$ cat src/rtl/change_dispenser.sv
// Change payout engine: breaks a requested amount into 5/2/1 coins greedily
// against a tracked inventory and issues them one at a time to a coin hopper.
module change_dispenser #(
  parameter int AMT_W       = 8,
  parameter int CNT_W       = 8,
  parameter int INIT_CNT1   = 20,
  parameter int INIT_CNT2   = 20,
  parameter int INIT_CNT5   = 20,
  parameter int ACK_TIMEOUT = 1023
) (
  input  logic             clk_i,
  input  logic             reset_i,
  input  logic             change_valid_i,
  input  logic [AMT_W-1:0] change_amount_i,
  output logic             change_ready_o,
  input  logic             refill_i,
  output logic             coin_req_o,
  output logic [2:0]       coin_sel_o,
  input  logic             coin_ack_i,
  output logic             done_o,
  output logic             short_o,
  output logic             fault_o,
  output logic [AMT_W-1:0] dispensed_total_o,
  output logic [CNT_W-1:0] cnt1_o,
  output logic [CNT_W-1:0] cnt2_o,
  output logic [CNT_W-1:0] cnt5_o
);

  localparam int TMR_W = (ACK_TIMEOUT > 1) ? $clog2(ACK_TIMEOUT + 1) : 1;

  localparam logic [2:0] S_IDLE   = 3'd0;
  localparam logic [2:0] S_SELECT = 3'd1;
  localparam logic [2:0] S_REQ    = 3'd2;
  localparam logic [2:0] S_DONE   = 3'd3;
  localparam logic [2:0] S_FAULT  = 3'd4;

  localparam logic [2:0] SEL_NONE = 3'b000;
  localparam logic [2:0] SEL_1    = 3'b001;
  localparam logic [2:0] SEL_2    = 3'b010;
  localparam logic [2:0] SEL_5    = 3'b100;

  localparam logic [CNT_W-1:0] INIT1    = CNT_W'(INIT_CNT1);
  localparam logic [CNT_W-1:0] INIT2    = CNT_W'(INIT_CNT2);
  localparam logic [CNT_W-1:0] INIT5    = CNT_W'(INIT_CNT5);
  localparam logic [TMR_W-1:0] TMR_LAST = TMR_W'(ACK_TIMEOUT - 1);

  logic [2:0]       state_q, state_d;
  logic [AMT_W-1:0] rem_q, rem_d;
  logic [AMT_W-1:0] total_q, total_d;
  logic [CNT_W-1:0] cnt1_q, cnt1_d, cnt2_q, cnt2_d, cnt5_q, cnt5_d;
  logic [TMR_W-1:0] tmr_q, tmr_d;
  logic             ready_q, ready_d;
  logic             req_q, req_d;
  logic [2:0]       sel_q, sel_d;
  logic             done_q, done_d;
  logic             short_q, short_d;
  logic             fault_q, fault_d;
  logic [2:0]       pick_s;

  function automatic logic [AMT_W-1:0] coin_value(input logic [2:0] sel);
    logic [AMT_W-1:0] v;
    case (sel)
      SEL_5:   v = AMT_W'(3'd5);
      SEL_2:   v = AMT_W'(3'd2);
      SEL_1:   v = AMT_W'(3'd1);
      default: v = {AMT_W{1'b0}};
    endcase
    return v;
  endfunction

  // Largest coin that fits and is in stock; no backtracking on a dead end.
  function automatic logic [2:0] pick_coin(input logic [AMT_W-1:0] rem,
                                           input logic [CNT_W-1:0] c5,
                                           input logic [CNT_W-1:0] c2,
                                           input logic [CNT_W-1:0] c1);
    logic [2:0] sel;
    if (rem >= AMT_W'(3'd5) && c5 != {CNT_W{1'b0}}) begin
      sel = SEL_5;
    end else if (rem >= AMT_W'(3'd2) && c2 != {CNT_W{1'b0}}) begin
      sel = SEL_2;
    end else if (rem >= AMT_W'(3'd1) && c1 != {CNT_W{1'b0}}) begin
      sel = SEL_1;
    end else begin
      sel = SEL_NONE;
    end
    return sel;
  endfunction

  assign pick_s = pick_coin(rem_q, cnt5_q, cnt2_q, cnt1_q);

  // Next-state and next-output computation for the payout FSM.
  always_comb begin
    state_d = state_q;
    rem_d   = rem_q;
    total_d = total_q;
    cnt1_d  = cnt1_q;
    cnt2_d  = cnt2_q;
    cnt5_d  = cnt5_q;
    tmr_d   = tmr_q;
    req_d   = req_q;
    sel_d   = sel_q;
    done_d  = 1'b0;
    short_d = short_q;
    fault_d = fault_q;
    case (state_q)
      S_IDLE: begin
        // ready_q gates acceptance so the post-reset cycle cannot accept.
        if (ready_q && change_valid_i) begin
          rem_d   = change_amount_i;
          total_d = {AMT_W{1'b0}};
          short_d = 1'b0;
          state_d = S_SELECT;
        end else if (ready_q && refill_i) begin
          cnt1_d = INIT1;
          cnt2_d = INIT2;
          cnt5_d = INIT5;
        end else begin
          state_d = S_IDLE;
        end
      end
      S_SELECT: begin
        if (pick_s == SEL_NONE) begin
          short_d = (rem_q != {AMT_W{1'b0}});
          done_d  = 1'b1;
          state_d = S_DONE;
        end else begin
          req_d   = 1'b1;
          sel_d   = pick_s;
          tmr_d   = {TMR_W{1'b0}};
          state_d = S_REQ;
        end
      end
      S_REQ: begin
        if (coin_ack_i) begin
          rem_d   = rem_q - coin_value(sel_q);
          total_d = total_q + coin_value(sel_q);
          case (sel_q)
            SEL_5:   cnt5_d = cnt5_q - CNT_W'(1'b1);
            SEL_2:   cnt2_d = cnt2_q - CNT_W'(1'b1);
            SEL_1:   cnt1_d = cnt1_q - CNT_W'(1'b1);
            default: cnt1_d = cnt1_q;
          endcase
          req_d   = 1'b0;
          sel_d   = SEL_NONE;
          state_d = S_SELECT;
        end else if (tmr_q == TMR_LAST) begin
          req_d   = 1'b0;
          sel_d   = SEL_NONE;
          fault_d = 1'b1;
          state_d = S_FAULT;
        end else begin
          tmr_d = tmr_q + TMR_W'(1'b1);
        end
      end
      S_DONE:  state_d = S_IDLE;
      S_FAULT: state_d = S_FAULT;
      default: begin
        req_d   = 1'b0;
        sel_d   = SEL_NONE;
        state_d = S_IDLE;
      end
    endcase
    ready_d = (state_d == S_IDLE);
  end

  // State and output registers with synchronous reset.
  always_ff @(posedge clk_i) begin
    if (reset_i) begin
      state_q <= S_IDLE;
      rem_q   <= {AMT_W{1'b0}};
      total_q <= {AMT_W{1'b0}};
      cnt1_q  <= INIT1;
      cnt2_q  <= INIT2;
      cnt5_q  <= INIT5;
      tmr_q   <= {TMR_W{1'b0}};
      ready_q <= 1'b0;
      req_q   <= 1'b0;
      sel_q   <= SEL_NONE;
      done_q  <= 1'b0;
      short_q <= 1'b0;
      fault_q <= 1'b0;
    end else begin
      state_q <= state_d;
      rem_q   <= rem_d;
      total_q <= total_d;
      cnt1_q  <= cnt1_d;
      cnt2_q  <= cnt2_d;
      cnt5_q  <= cnt5_d;
      tmr_q   <= tmr_d;
      ready_q <= ready_d;
      req_q   <= req_d;
      sel_q   <= sel_d;
      done_q  <= done_d;
      short_q <= short_d;
      fault_q <= fault_d;
    end
  end

  assign change_ready_o    = ready_q;
  assign coin_req_o        = req_q;
  assign coin_sel_o        = sel_q;
  assign done_o            = done_q;
  assign short_o           = short_q;
  assign fault_o           = fault_q;
  assign dispensed_total_o = total_q;
  assign cnt1_o            = cnt1_q;
  assign cnt2_o            = cnt2_q;
  assign cnt5_o            = cnt5_q;

endmodule
$ cat config.mk
export PLATFORM = asap7
export DESIGN_NAME = change_dispenser
export DESIGN_NICKNAME = d
export VERILOG_FILES = /design/src/rtl/change_dispenser.sv
export SDC_FILE = /design/constraint.sdc
export NUM_CORES = 1
export LEC_CHECK = 0
export BUFFER_PORTS_ARGS = -buffer_cell BUFx3_ASAP7_75t_R
export CAP_MARGIN = 10
export CORE_MARGIN = 3
export CORE_UTILIZATION = 43
export CORNER = WC
export CTS_BUF_LIST = BUFx2_ASAP7_75t_R
export DETAILED_ROUTE_END_ITERATION = 10
export GPL_ROUTABILITY_DRIVEN = 0
export HOLD_SLACK_MARGIN = 10.0
export PLACE_DENSITY = 0.7
export RECOVER_POWER = 100
export REMOVE_ABC_BUFFERS = 1
export SLEW_MARGIN = 20
export SYNTH_ARGS = -nofsm -noshare
export SYNTH_HDL_FRONTEND = slang
export SYNTH_SLANG_ARGS = --single-unit
$ cat constraint.sdc
# times in ps, capacitances in fF
create_clock -name clk_i -period 510 [get_ports clk_i]
set_input_delay 102 -clock clk_i [delete_from_list [all_inputs] [get_ports clk_i]]
set_output_delay 102 -clock clk_i [all_outputs]
set_load 5 [all_outputs]
==> flow_summary.toml, run 1 <==
[yosys]
synth_xor_area_frac = 0.01424
yosysWarnings = 1
ys_seq_area_frac = 0.3158
synth_area_leaders = "DFFHQNx1, AO21x1, INVx1"
synth_comb_area_leader = "compound AO/OA/AOI/OAI gates"
yosys.area_share.adder = 0
yosys.area.top_type = "DFFHQNx1"
synth-simple-area-share = 0.2653
syn_area_per_cell_um2 = 0.1191
synthArstFlopShare = 0
synth_compound_area_frac = 0.2837
synth.distinct_cells = 40
netlist_area_um2 = 56.32
synthesis.instances = 473
dominantRegCellSynth = "DFFHQNx1"
ys_seq_elements = 61
synth.top_cell.area_share = 0.3158

[detailed_routing]
detail_route.iter0.violations = 71
ant_nets = 0
routed_wl_um = 1214
drc = 0
vias_per_cell = 7.022
drt_first_pass_iters = 3
routed-via-count = 4241
wl_per_cell_um = 2.010

[clock_tree]
postCtsSetupBuffers = 0
path_clk_slew_ps = 47
cts_root_buf = "BUFx2"
htreeDepth = 3
cts_resized = 0
clock_latency_ps = 98
cts_buffers = 9
cts-hold-fix-buffers = 0
cts_tree = "done"
cts.sinks = 61
cts_max_path_buffers = 2

[critical_path]
critPathCapture = "dispensed_total_o[6]"
critical_path_arrival_ps = 575
path_depth = 6
critPathLaunch = "coin_sel_o[2]"
timing.rr.end = "dispensed_total_o[6]"
slowest_stage = "DFFHQNx1"
required_ps = 604
critPathTopFamily = "compound AO/OA/AOI/OAI gates"
startpoint_type = "register"
crit_type = "register to register"
endpoint_kind = "register"
worstPathCellList = "INVx1 -> OR3x2 -> AO221x1 -> AO21x1 -> OR4x1 -> OA211x2"
ff2ff_setup_slack_ps = 30
rr_worst_depth = 6
r2r_start = "coin_sel_o[2]"
critPathMaxStageDelay_ps = 122
crit_buf_inv = 1
crit_fanout = 8

[sta]
hold-worst-slack_ps = 36.67
fmax_mhz = 2082
hold_viol = 0
rsz0062_at_grt = "no"
fin_ws_ps = 29.69
slew_viol_final = 0
finalCriticalPeriod_ps = 480.3
tightest_slew_ps = 116.6
relSlewSlack = 0.6356
fin_crit_sh = 0.9418
finalSetupViolCount = 0
skew_ps = 8.535

[pwr]
p_seq_frac = 0.492
total_power_uw = 244.1
vdd_drop_max_mv = 1.327
switchingPower_uw = 80.88
power.internal_uw = 162.4
powerDensity_nw_per_um2 = 3958
power_leakage_uw = 0.8263
p_comb_frac = 0.272
sw_frac_of_total = 0.3313
p_clk_frac = 0.236

[finish]
fin_cells = 604
final_cell_area_um2 = 61.67
num_antenna_cells = 0
area_growth_pct = 9.499
drive_gt1_frac = 0.3391
fin_nets = 530

[place]
placed_area_um2 = 61.28
dpl.hpwl_um = 951.5
io_buffers = 52
dp_slack_ps = 41.53
placed_cells = 588

[die]
ios = 53
start_util = 0.4465
die-width_um = 17.44
die_y_um = 17.44
core_region_area_um2 = 126.1
rows = 41
die_area_um2 = 304.3

[global_routing]
track_usage = 0.04890
grt_pass1_vias = 3911
grt_first_pass_wirelength_um = 1924
grt_start_max_net_pins = 25
grt_overflow = 0

[outcome]
status = "complete, no violations"

[min_path]
hold_class = "primary input to register"

[run]
drv_cap = 0
-- synth_stat cells, types with 2 or more instances --
cell and number:
OR4x1 7, XNOR2x2 4, AO32x1 16, NAND2x1 23, OR2x2 10, BUFx3 3
OR5x1 2, OR3x1 26, OAI21x1 13, OA33x2 2, INVx1 61, AOI221x1 3
BUFx6f 5, AOI211x1 6, AND4x1 5, OA31x2 2, OA211x2 13, AND3x1 28
OA21x2 18, AO21x1 40, BUFx2 34, OAI22x1 3, AND5x1 5, NOR3x1 3
AND2x2 28, AOI21x1 18, NAND3x1 3, AO221x1 4, DFFHQNx1 61, NOR2x1 17
-- metrics by stage --
step           TNS, ps  utilization
2_1_floorplan   -65.31            -
3_3_place_gp         0       0.4858
3_5_place_dp         0       0.4858
4_1_cts              0       0.4944
5_1_grt              0       0.4890
6_report             0       0.4890
-- final cells by class --
cell class	instances	area [um2]
flip-flops and latches	61	17.79
clock inverters	6	0.3499
inverters	64	2.945
repair buffers	77	5.832
well taps	82	2.391
fillers	702	64.46
clock buffers	10	0.7290
multi-input cells	304	31.64
-- registers in the layout, summed over array words and instances, names as in the netlist --
register	cells
dispensed_total_o	8
tmr_q	10
fault_o	1
state_q	3
rem_q	8
coin_req_o	1
change_ready_o	1
coin_sel_o	3
short_o	1
done_o	1
cnt5_o	8
cnt2_o	8
cnt1_o	8
-- cells by family (layout without fill, tap and decap cells) --
family                    after synthesis  count (layout)
and+or+nand+nor                       160             160
DFF                                    61              61
xor gates and xnor gates                5               5
AOI/OAI and AO/OA                     139             139
buffers and inverters                 108             157
-- layout by cell type, fill, tap and decap left out, types with 2 or more instances in the layout --
cell type / synthesis / layout
AND5x1: 5 / 5
DFFHQNx1: 61 / 61
AOI21x1: 18 / 18
OAI22x1: 3 / 3
AOI211x1: 6 / 6
XNOR2x2: 4 / 4
NOR3x1: 3 / 3
AO32x1: 16 / 16
AO221x1: 4 / 4
OR4x1: 7 / 7
NOR2x1: 17 / 17
OR3x1: 26 / 26
BUFx2: 34 / 72
OA21x2: 18 / 18
INVx2: 1 / 6
OAI21x1: 13 / 13
NAND2x1: 23 / 23
AO21x1: 40 / 40
AND2x2: 28 / 29
AOI221x1: 3 / 3
OR5x1: 2 / 2
OA211x2: 13 / 13
INVx1: 61 / 62
NAND3x1: 3 / 3
OA31x2: 2 / 2
AND3x1: 28 / 28
OA33x2: 2 / 2
BUFx3: 3 / 15
AND4x1: 5 / 5
OR2x2: 10 / 10
-- power groups by stage --
stage / registers (uW) / logic (uW) / clock network (uW)
global route: 120 / 69.9 / 63.1
CTS: 120 / 67.2 / 58.9
global placement: 125 / 66.6 / 0
floorplan: 126 / 50.4 / 0
detailed placement: 125 / 66.9 / 0
finish: 120 / 66.3 / 57.6
-- worst min path at each step --
stage / endpoint / cells after the start / slack, ps / start
after global placement: coin_req_o / 1 / 80 / coin_req_o
after CTS: state_q[2] / 2 / 31 / reset_i
final: state_q[2] / 2 / 37 / reset_i
after global routing: state_q[2] / 2 / 28 / reset_i
after detailed placement: coin_req_o / 1 / 79 / coin_req_o
after floorplan: fault_o / 1 / 75 / fault_o
-- per-layer routing --
layer,routed length (um),track usage,vias up
M4,118,0.02141,48
M6,0,0,0
M7,0,0,-
M5,36,0.01681,0
M3,593,0.09729,203
M1,-,-,1724
M2,464,0.1021,2266
(Power assumes the default switching activity.)
==> run 2: changes to the inputs <==
--- a/config.mk
+++ b/config.mk
@@ -13,6 +13,7 @@
 export CTS_BUF_LIST = BUFx2_ASAP7_75t_R
 export DETAILED_ROUTE_END_ITERATION = 10
 export GPL_ROUTABILITY_DRIVEN = 0
+export GPL_TIMING_DRIVEN = 0
 export HOLD_SLACK_MARGIN = 10.0
 export PLACE_DENSITY = 0.7
 export RECOVER_POWER = 100
==> flow_summary.toml, run 2 (synthesis gave the netlist of run 1 again) <==
[outcome]
status = "complete, no violations"

[sta]
skew_ps = 10.67
setup_tns_ps = 0
fin_crit_sh = 0.9672
finalSetupViolCount = 0
hold-worst-slack_ps = 40.53
finalCriticalPeriod_ps = 493.3
fmax_mhz = 2027
relSlewSlack = 0.3344
rsz0062_at_grt = "no"
tightest_slew_ps = 213.0
hold_viol = 0
slew_viol_final = 0

[critical_path]
startpoint_type = "register"
critical_path_arrival_ps = 587
rr_worst_depth = 6
crit_buf_inv = 1
r2r_start = "coin_sel_o[0]"
crit_type = "register to register"
crit_fanout = 8
slowest_stage = "DFFHQNx1"
critPathMaxStageDelay_ps = 135
endpoint_kind = "register"
critPathTopFamily = "compound AO/OA/AOI/OAI gates"
required_ps = 603
ff2ff_setup_slack_ps = 17
worstPathCellList = "INVx4 -> OR3x1 -> AO221x1 -> AO21x1 -> OR4x1 -> OA211x2"
timing.rr.end = "dispensed_total_o[6]"

[finish]
final_cell_area_um2 = 60.68
layout_commonest_cell = "INVx1"
num_antenna_cells = 0
mostFrequentLayoutCells = "INVx1, DFFHQNx1, BUFx2, AO21x1"
drive_gt1_frac = 0.3260
area_growth_pct = 7.739
top_register = "tmr_q"
largest_register_ffs = 10
fin_nets = 512

[die]
start_util = 0.4465
ios = 53
rows = 41
die_area_um2 = 304.3
core_region_area_um2 = 126.1
die_y_um = 17.44
die-width_um = 17.44

[clock_tree]
clock_latency_ps = 99
cts_root_buf = "BUFx2"
cts_tree = "done"
cts_max_path_buffers = 2
cts-hold-fix-buffers = 0
cts.sinks = 61
path_clk_slew_ps = 51
cts_buffers = 9
htreeDepth = 3

[place]
io_buffers = 52
dpl.hpwl_um = 892.8
placed_area_um2 = 60.04

[min_path]
hold_class = "primary input to register"
whs_path_depth = 3
holdPathEnd = "fault_o"
min_from = "coin_ack_i"

[detailed_routing]
ant_nets = 0
detail_route.iter0.violations = 123
dr_wl_m4_um = 119
m3_length_um = 583
routed-via-count = 4255
vias_per_cell = 7.274
drc = 0
routed_wl_um = 1212
wl_per_cell_um = 2.072
drt_first_pass_iters = 4
wl_m2_um = 467

[pwr]
powerDensity_nw_per_um2 = 4007
total_power_uw = 243.2
p_seq_frac = 0.500
switchingPower_uw = 79.86
sw_frac_of_total = 0.3284
power.internal_uw = 162.5
power_leakage_uw = 0.8130
vdd_drop_max_mv = 1.111
p_clk_frac = 0.236
p_comb_frac = 0.264

[global_routing]
track_usage = 0.04821
grt_pass1_vias = 3892
grt_overflow = 0
grt_start_max_net_pins = 39
grt_first_pass_wirelength_um = 1899

[run]
drv_cap = 0
[run 2: power groups by stage]
stage               Sequential, uW  Combinational [uW]  Clock [uW]
floorplan                      126                50.4           0
global placement               126                62.0           0
detailed placement             126                63.8           0
CTS                            121                65.2        58.5
global route                   122                67.4        62.0
finish                         122                64.2        57.4
[run 2: area by class of cell]
type / count / area, um2
well taps: 82 / 2.391
clock buffers: 11 / 0.8019
multi-input cells: 304 / 31.73
inverters: 64 / 2.974
clock inverters: 4 / 0.2333
flip-flops and latches: 61 / 17.82
fillers: 676 / 65.45
repair buffers: 59 / 4.739
[run 2: how the worst max path moves through the flow]
stage,from,endpoint,slack (ps),cells after the start
finish,coin_sel_o[0],dispensed_total_o[6],17,6
global route,state_q[2],cnt5_o[0],3,8
CTS,coin_sel_o[1],dispensed_total_o[6],5,6
detailed placement,state_q[1],cnt5_o[4],-104,5
global placement,state_q[1],cnt5_o[4],-99,5
floorplan,state_q[1],cnt5_o[4],-26,5
[run 2: per-layer routing]
layer  up-vias  global-route usage  share of wire
M1        1687                   -              -
M2        2279             0.09832           0.39
M3         232             0.09522           0.48
M4          57             0.02489          0.098
M5           0             0.01641          0.034
M6           0                   0              0
M7           -                   0              0
[run 2: through the flow]
| stage | instances | util | setup slack (ps) |
|---|---|---|---|
| floorplan | 429 | - | -26.27 |
| global route | 585 | 0.4811 | 2.549 |
| finish | 585 | 0.4811 | 16.75 |
| CTS | 585 | 0.4868 | 5.361 |
| detailed placement | 567 | 0.4760 | -103.8 |
| global placement | 563 | 0.4710 | -99.05 |
[run 2: worst register-to-register path, delay by kind of cell (launching register included)]
| family | cells | stage delay (ps) |
|---|---|---|
| compound gates | 3 | 187 |
| buf+inv | 1 | 30 |
| simple gates | 2 | 136 |
| flops | 1 | 135 |
[run 2: what timing repair did]
item                                    in CTS  in global routing
pin swaps                                    1                  0
endpoints found under the setup margin      23                  9
setup buffers                                3                  0
gates resized for setup                      3                  3
==> run 3: changes to the inputs <==
--- a/config.mk
+++ b/config.mk
@@ -5,9 +5,9 @@
 export SDC_FILE = /design/constraint.sdc
 export NUM_CORES = 1
 export LEC_CHECK = 0
-export BUFFER_PORTS_ARGS = -buffer_cell BUFx3_ASAP7_75t_R
+export BUFFER_PORTS_ARGS = -buffer_cell BUFx2_ASAP7_75t_R
 export CAP_MARGIN = 10
-export CORE_MARGIN = 3
+export CORE_MARGIN = 1.2
 export CORE_UTILIZATION = 43
 export CORNER = WC
 export CTS_BUF_LIST = BUFx2_ASAP7_75t_R
==> flow_summary.toml, run 3 (synthesis gave the netlist of run 1 again) <==
[outcome]
status = "complete, no violations"

[finish]
fin_cells = 585
drive_gt1_frac = 0.3260
nFillCells = 660
fin_nets = 512
num_antenna_cells = 0
layout_commonest_cell = "BUFx2"
largest_register_ffs = 10
postLayoutCoreUtil = 0.4808
area_growth_pct = 7.662
top_register = "tmr_q"
mostFrequentLayoutCells = "BUFx2, INVx1, DFFHQNx1, AO21x1, AND3x1"

[sta]
fmax_mhz = 2021
hold-worst-slack_ps = 56.64
relSlewSlack = 0.3390
fin_ws_ps = 15.28
finalSetupViolCount = 0
hold_viol = 0
skew_ps = 8.923
tightest_slew_ps = 211.5
fin_crit_sh = 0.9700
slew_viol_final = 0
rsz0062_at_grt = "no"
finalCriticalPeriod_ps = 494.7

[critical_path]
critical_path_arrival_ps = 570
crit_type = "register to register"
crit_fanout = 8
required_ps = 585
rr_worst_depth = 8
endpoint_kind = "register"
startpoint_type = "register"

[place]
dpl.hpwl_um = 794.4
placed_cells = 567
io_buffers = 52
dp_slack_ps = -109.9

[detailed_routing]
ant_nets = 0
vias_per_cell = 7.174
detail_route.iter0.violations = 85
routed_wl_um = 1105
routed-via-count = 4197
drt_first_pass_iters = 4
drc = 0
wl_per_cell_um = 1.889

[clock_tree]
htreeDepth = 3
cts-hold-fix-buffers = 0
path_clk_slew_ps = 46
cts_root_buf = "BUFx2"
cts_max_path_buffers = 2
cts_tree = "done"
clock_latency_ps = 96
cts_buffers = 9
cts.sinks = 61

[pwr]
powerDensity_nw_per_um2 = 4009
vdd_drop_max_mv = 1.231
total_power_uw = 243.1
power_leakage_uw = 0.8093

[global_routing]
grt_start_max_net_pins = 39
grt_pass1_vias = 3848
track_usage = 0.07015
grt_overflow = 0
grt_first_pass_wirelength_um = 1759

[die]
ios = 53
die_y_um = 13.84
die_area_um2 = 191.7
start_util = 0.4465
die-width_um = 13.84
rows = 41
core_region_area_um2 = 126.1

[min_path]
whs_path_depth = 3
hold_class = "primary input to register"

[run]
drv_cap = 0
[run 3: timing repair]
action | CTS | global route
setup buffers | 3 | 0
gates resized for setup | 2 | 4
gates cloned | 0 | 0
pin swaps | 1 | 0
setup endpoints to repair | 23 | 10
[run 3: metal layers]
layer	routed length, um	global-route usage	part of all wire	vias to the layer above
M1	-	-	-	1687
M2	448	0.1558	0.41	2254
M3	528	0.1359	0.48	210
M4	85	0.02155	0.077	46
M5	43	0.03001	0.039	0
M6	0	0	0	0
M7	0	0	0	-
[run 3: where the power goes]
part | switching (uW) | internal [uW] | leakage [uW] | total, uW
logic | 35.7 | 27.6 | 0.635 | 63.9
registers | 4.90 | 116 | 0.161 | 122
clock network | 38.2 | 19.4 | 0.0134 | 57.6
[run 3: final cells by class]
type                            instances  area, um2  area share
Clock inverter                          3     0.1750    0.002885
Inverter                               64      2.974     0.04905
Timing Repair Buffer                   59      4.593     0.07574
Tap cell                               82      2.391     0.03943
Clock buffer                           12     0.8748     0.01443
Multi-Input combinational cell        304      31.81      0.5246
Sequential cell                        61      17.82      0.2938
[run 3: stage by stage]
step	area [um2]	setup TNS, ps
2_1_floorplan	52.47	-65.31
3_3_place_gp	58.66	-3083
3_5_place_dp	59.30	-1102
4_1_cts	60.65	0
5_1_grt	60.64	0
6_report	60.64	0
[run 3: final timing paths]
kind	startpoint	end	slack [ps]
worst max register to register	state_q[2]	rem_q[3]	15
worst min-delay path	coin_ack_i	fault_o	57
worst max-delay path	state_q[2]	rem_q[3]	15
worst min register to register	coin_req_o	coin_req_o	77
[run 3: critical path: stages, from the launching register on]
cell	delay, ps
DFFHQNx1	123
AND2x6	63
NAND2x1	58
BUFx6f	52
BUFx2	48
BUFx6f	39
AND2x2	30
OA21x2	29
OA21x2	30
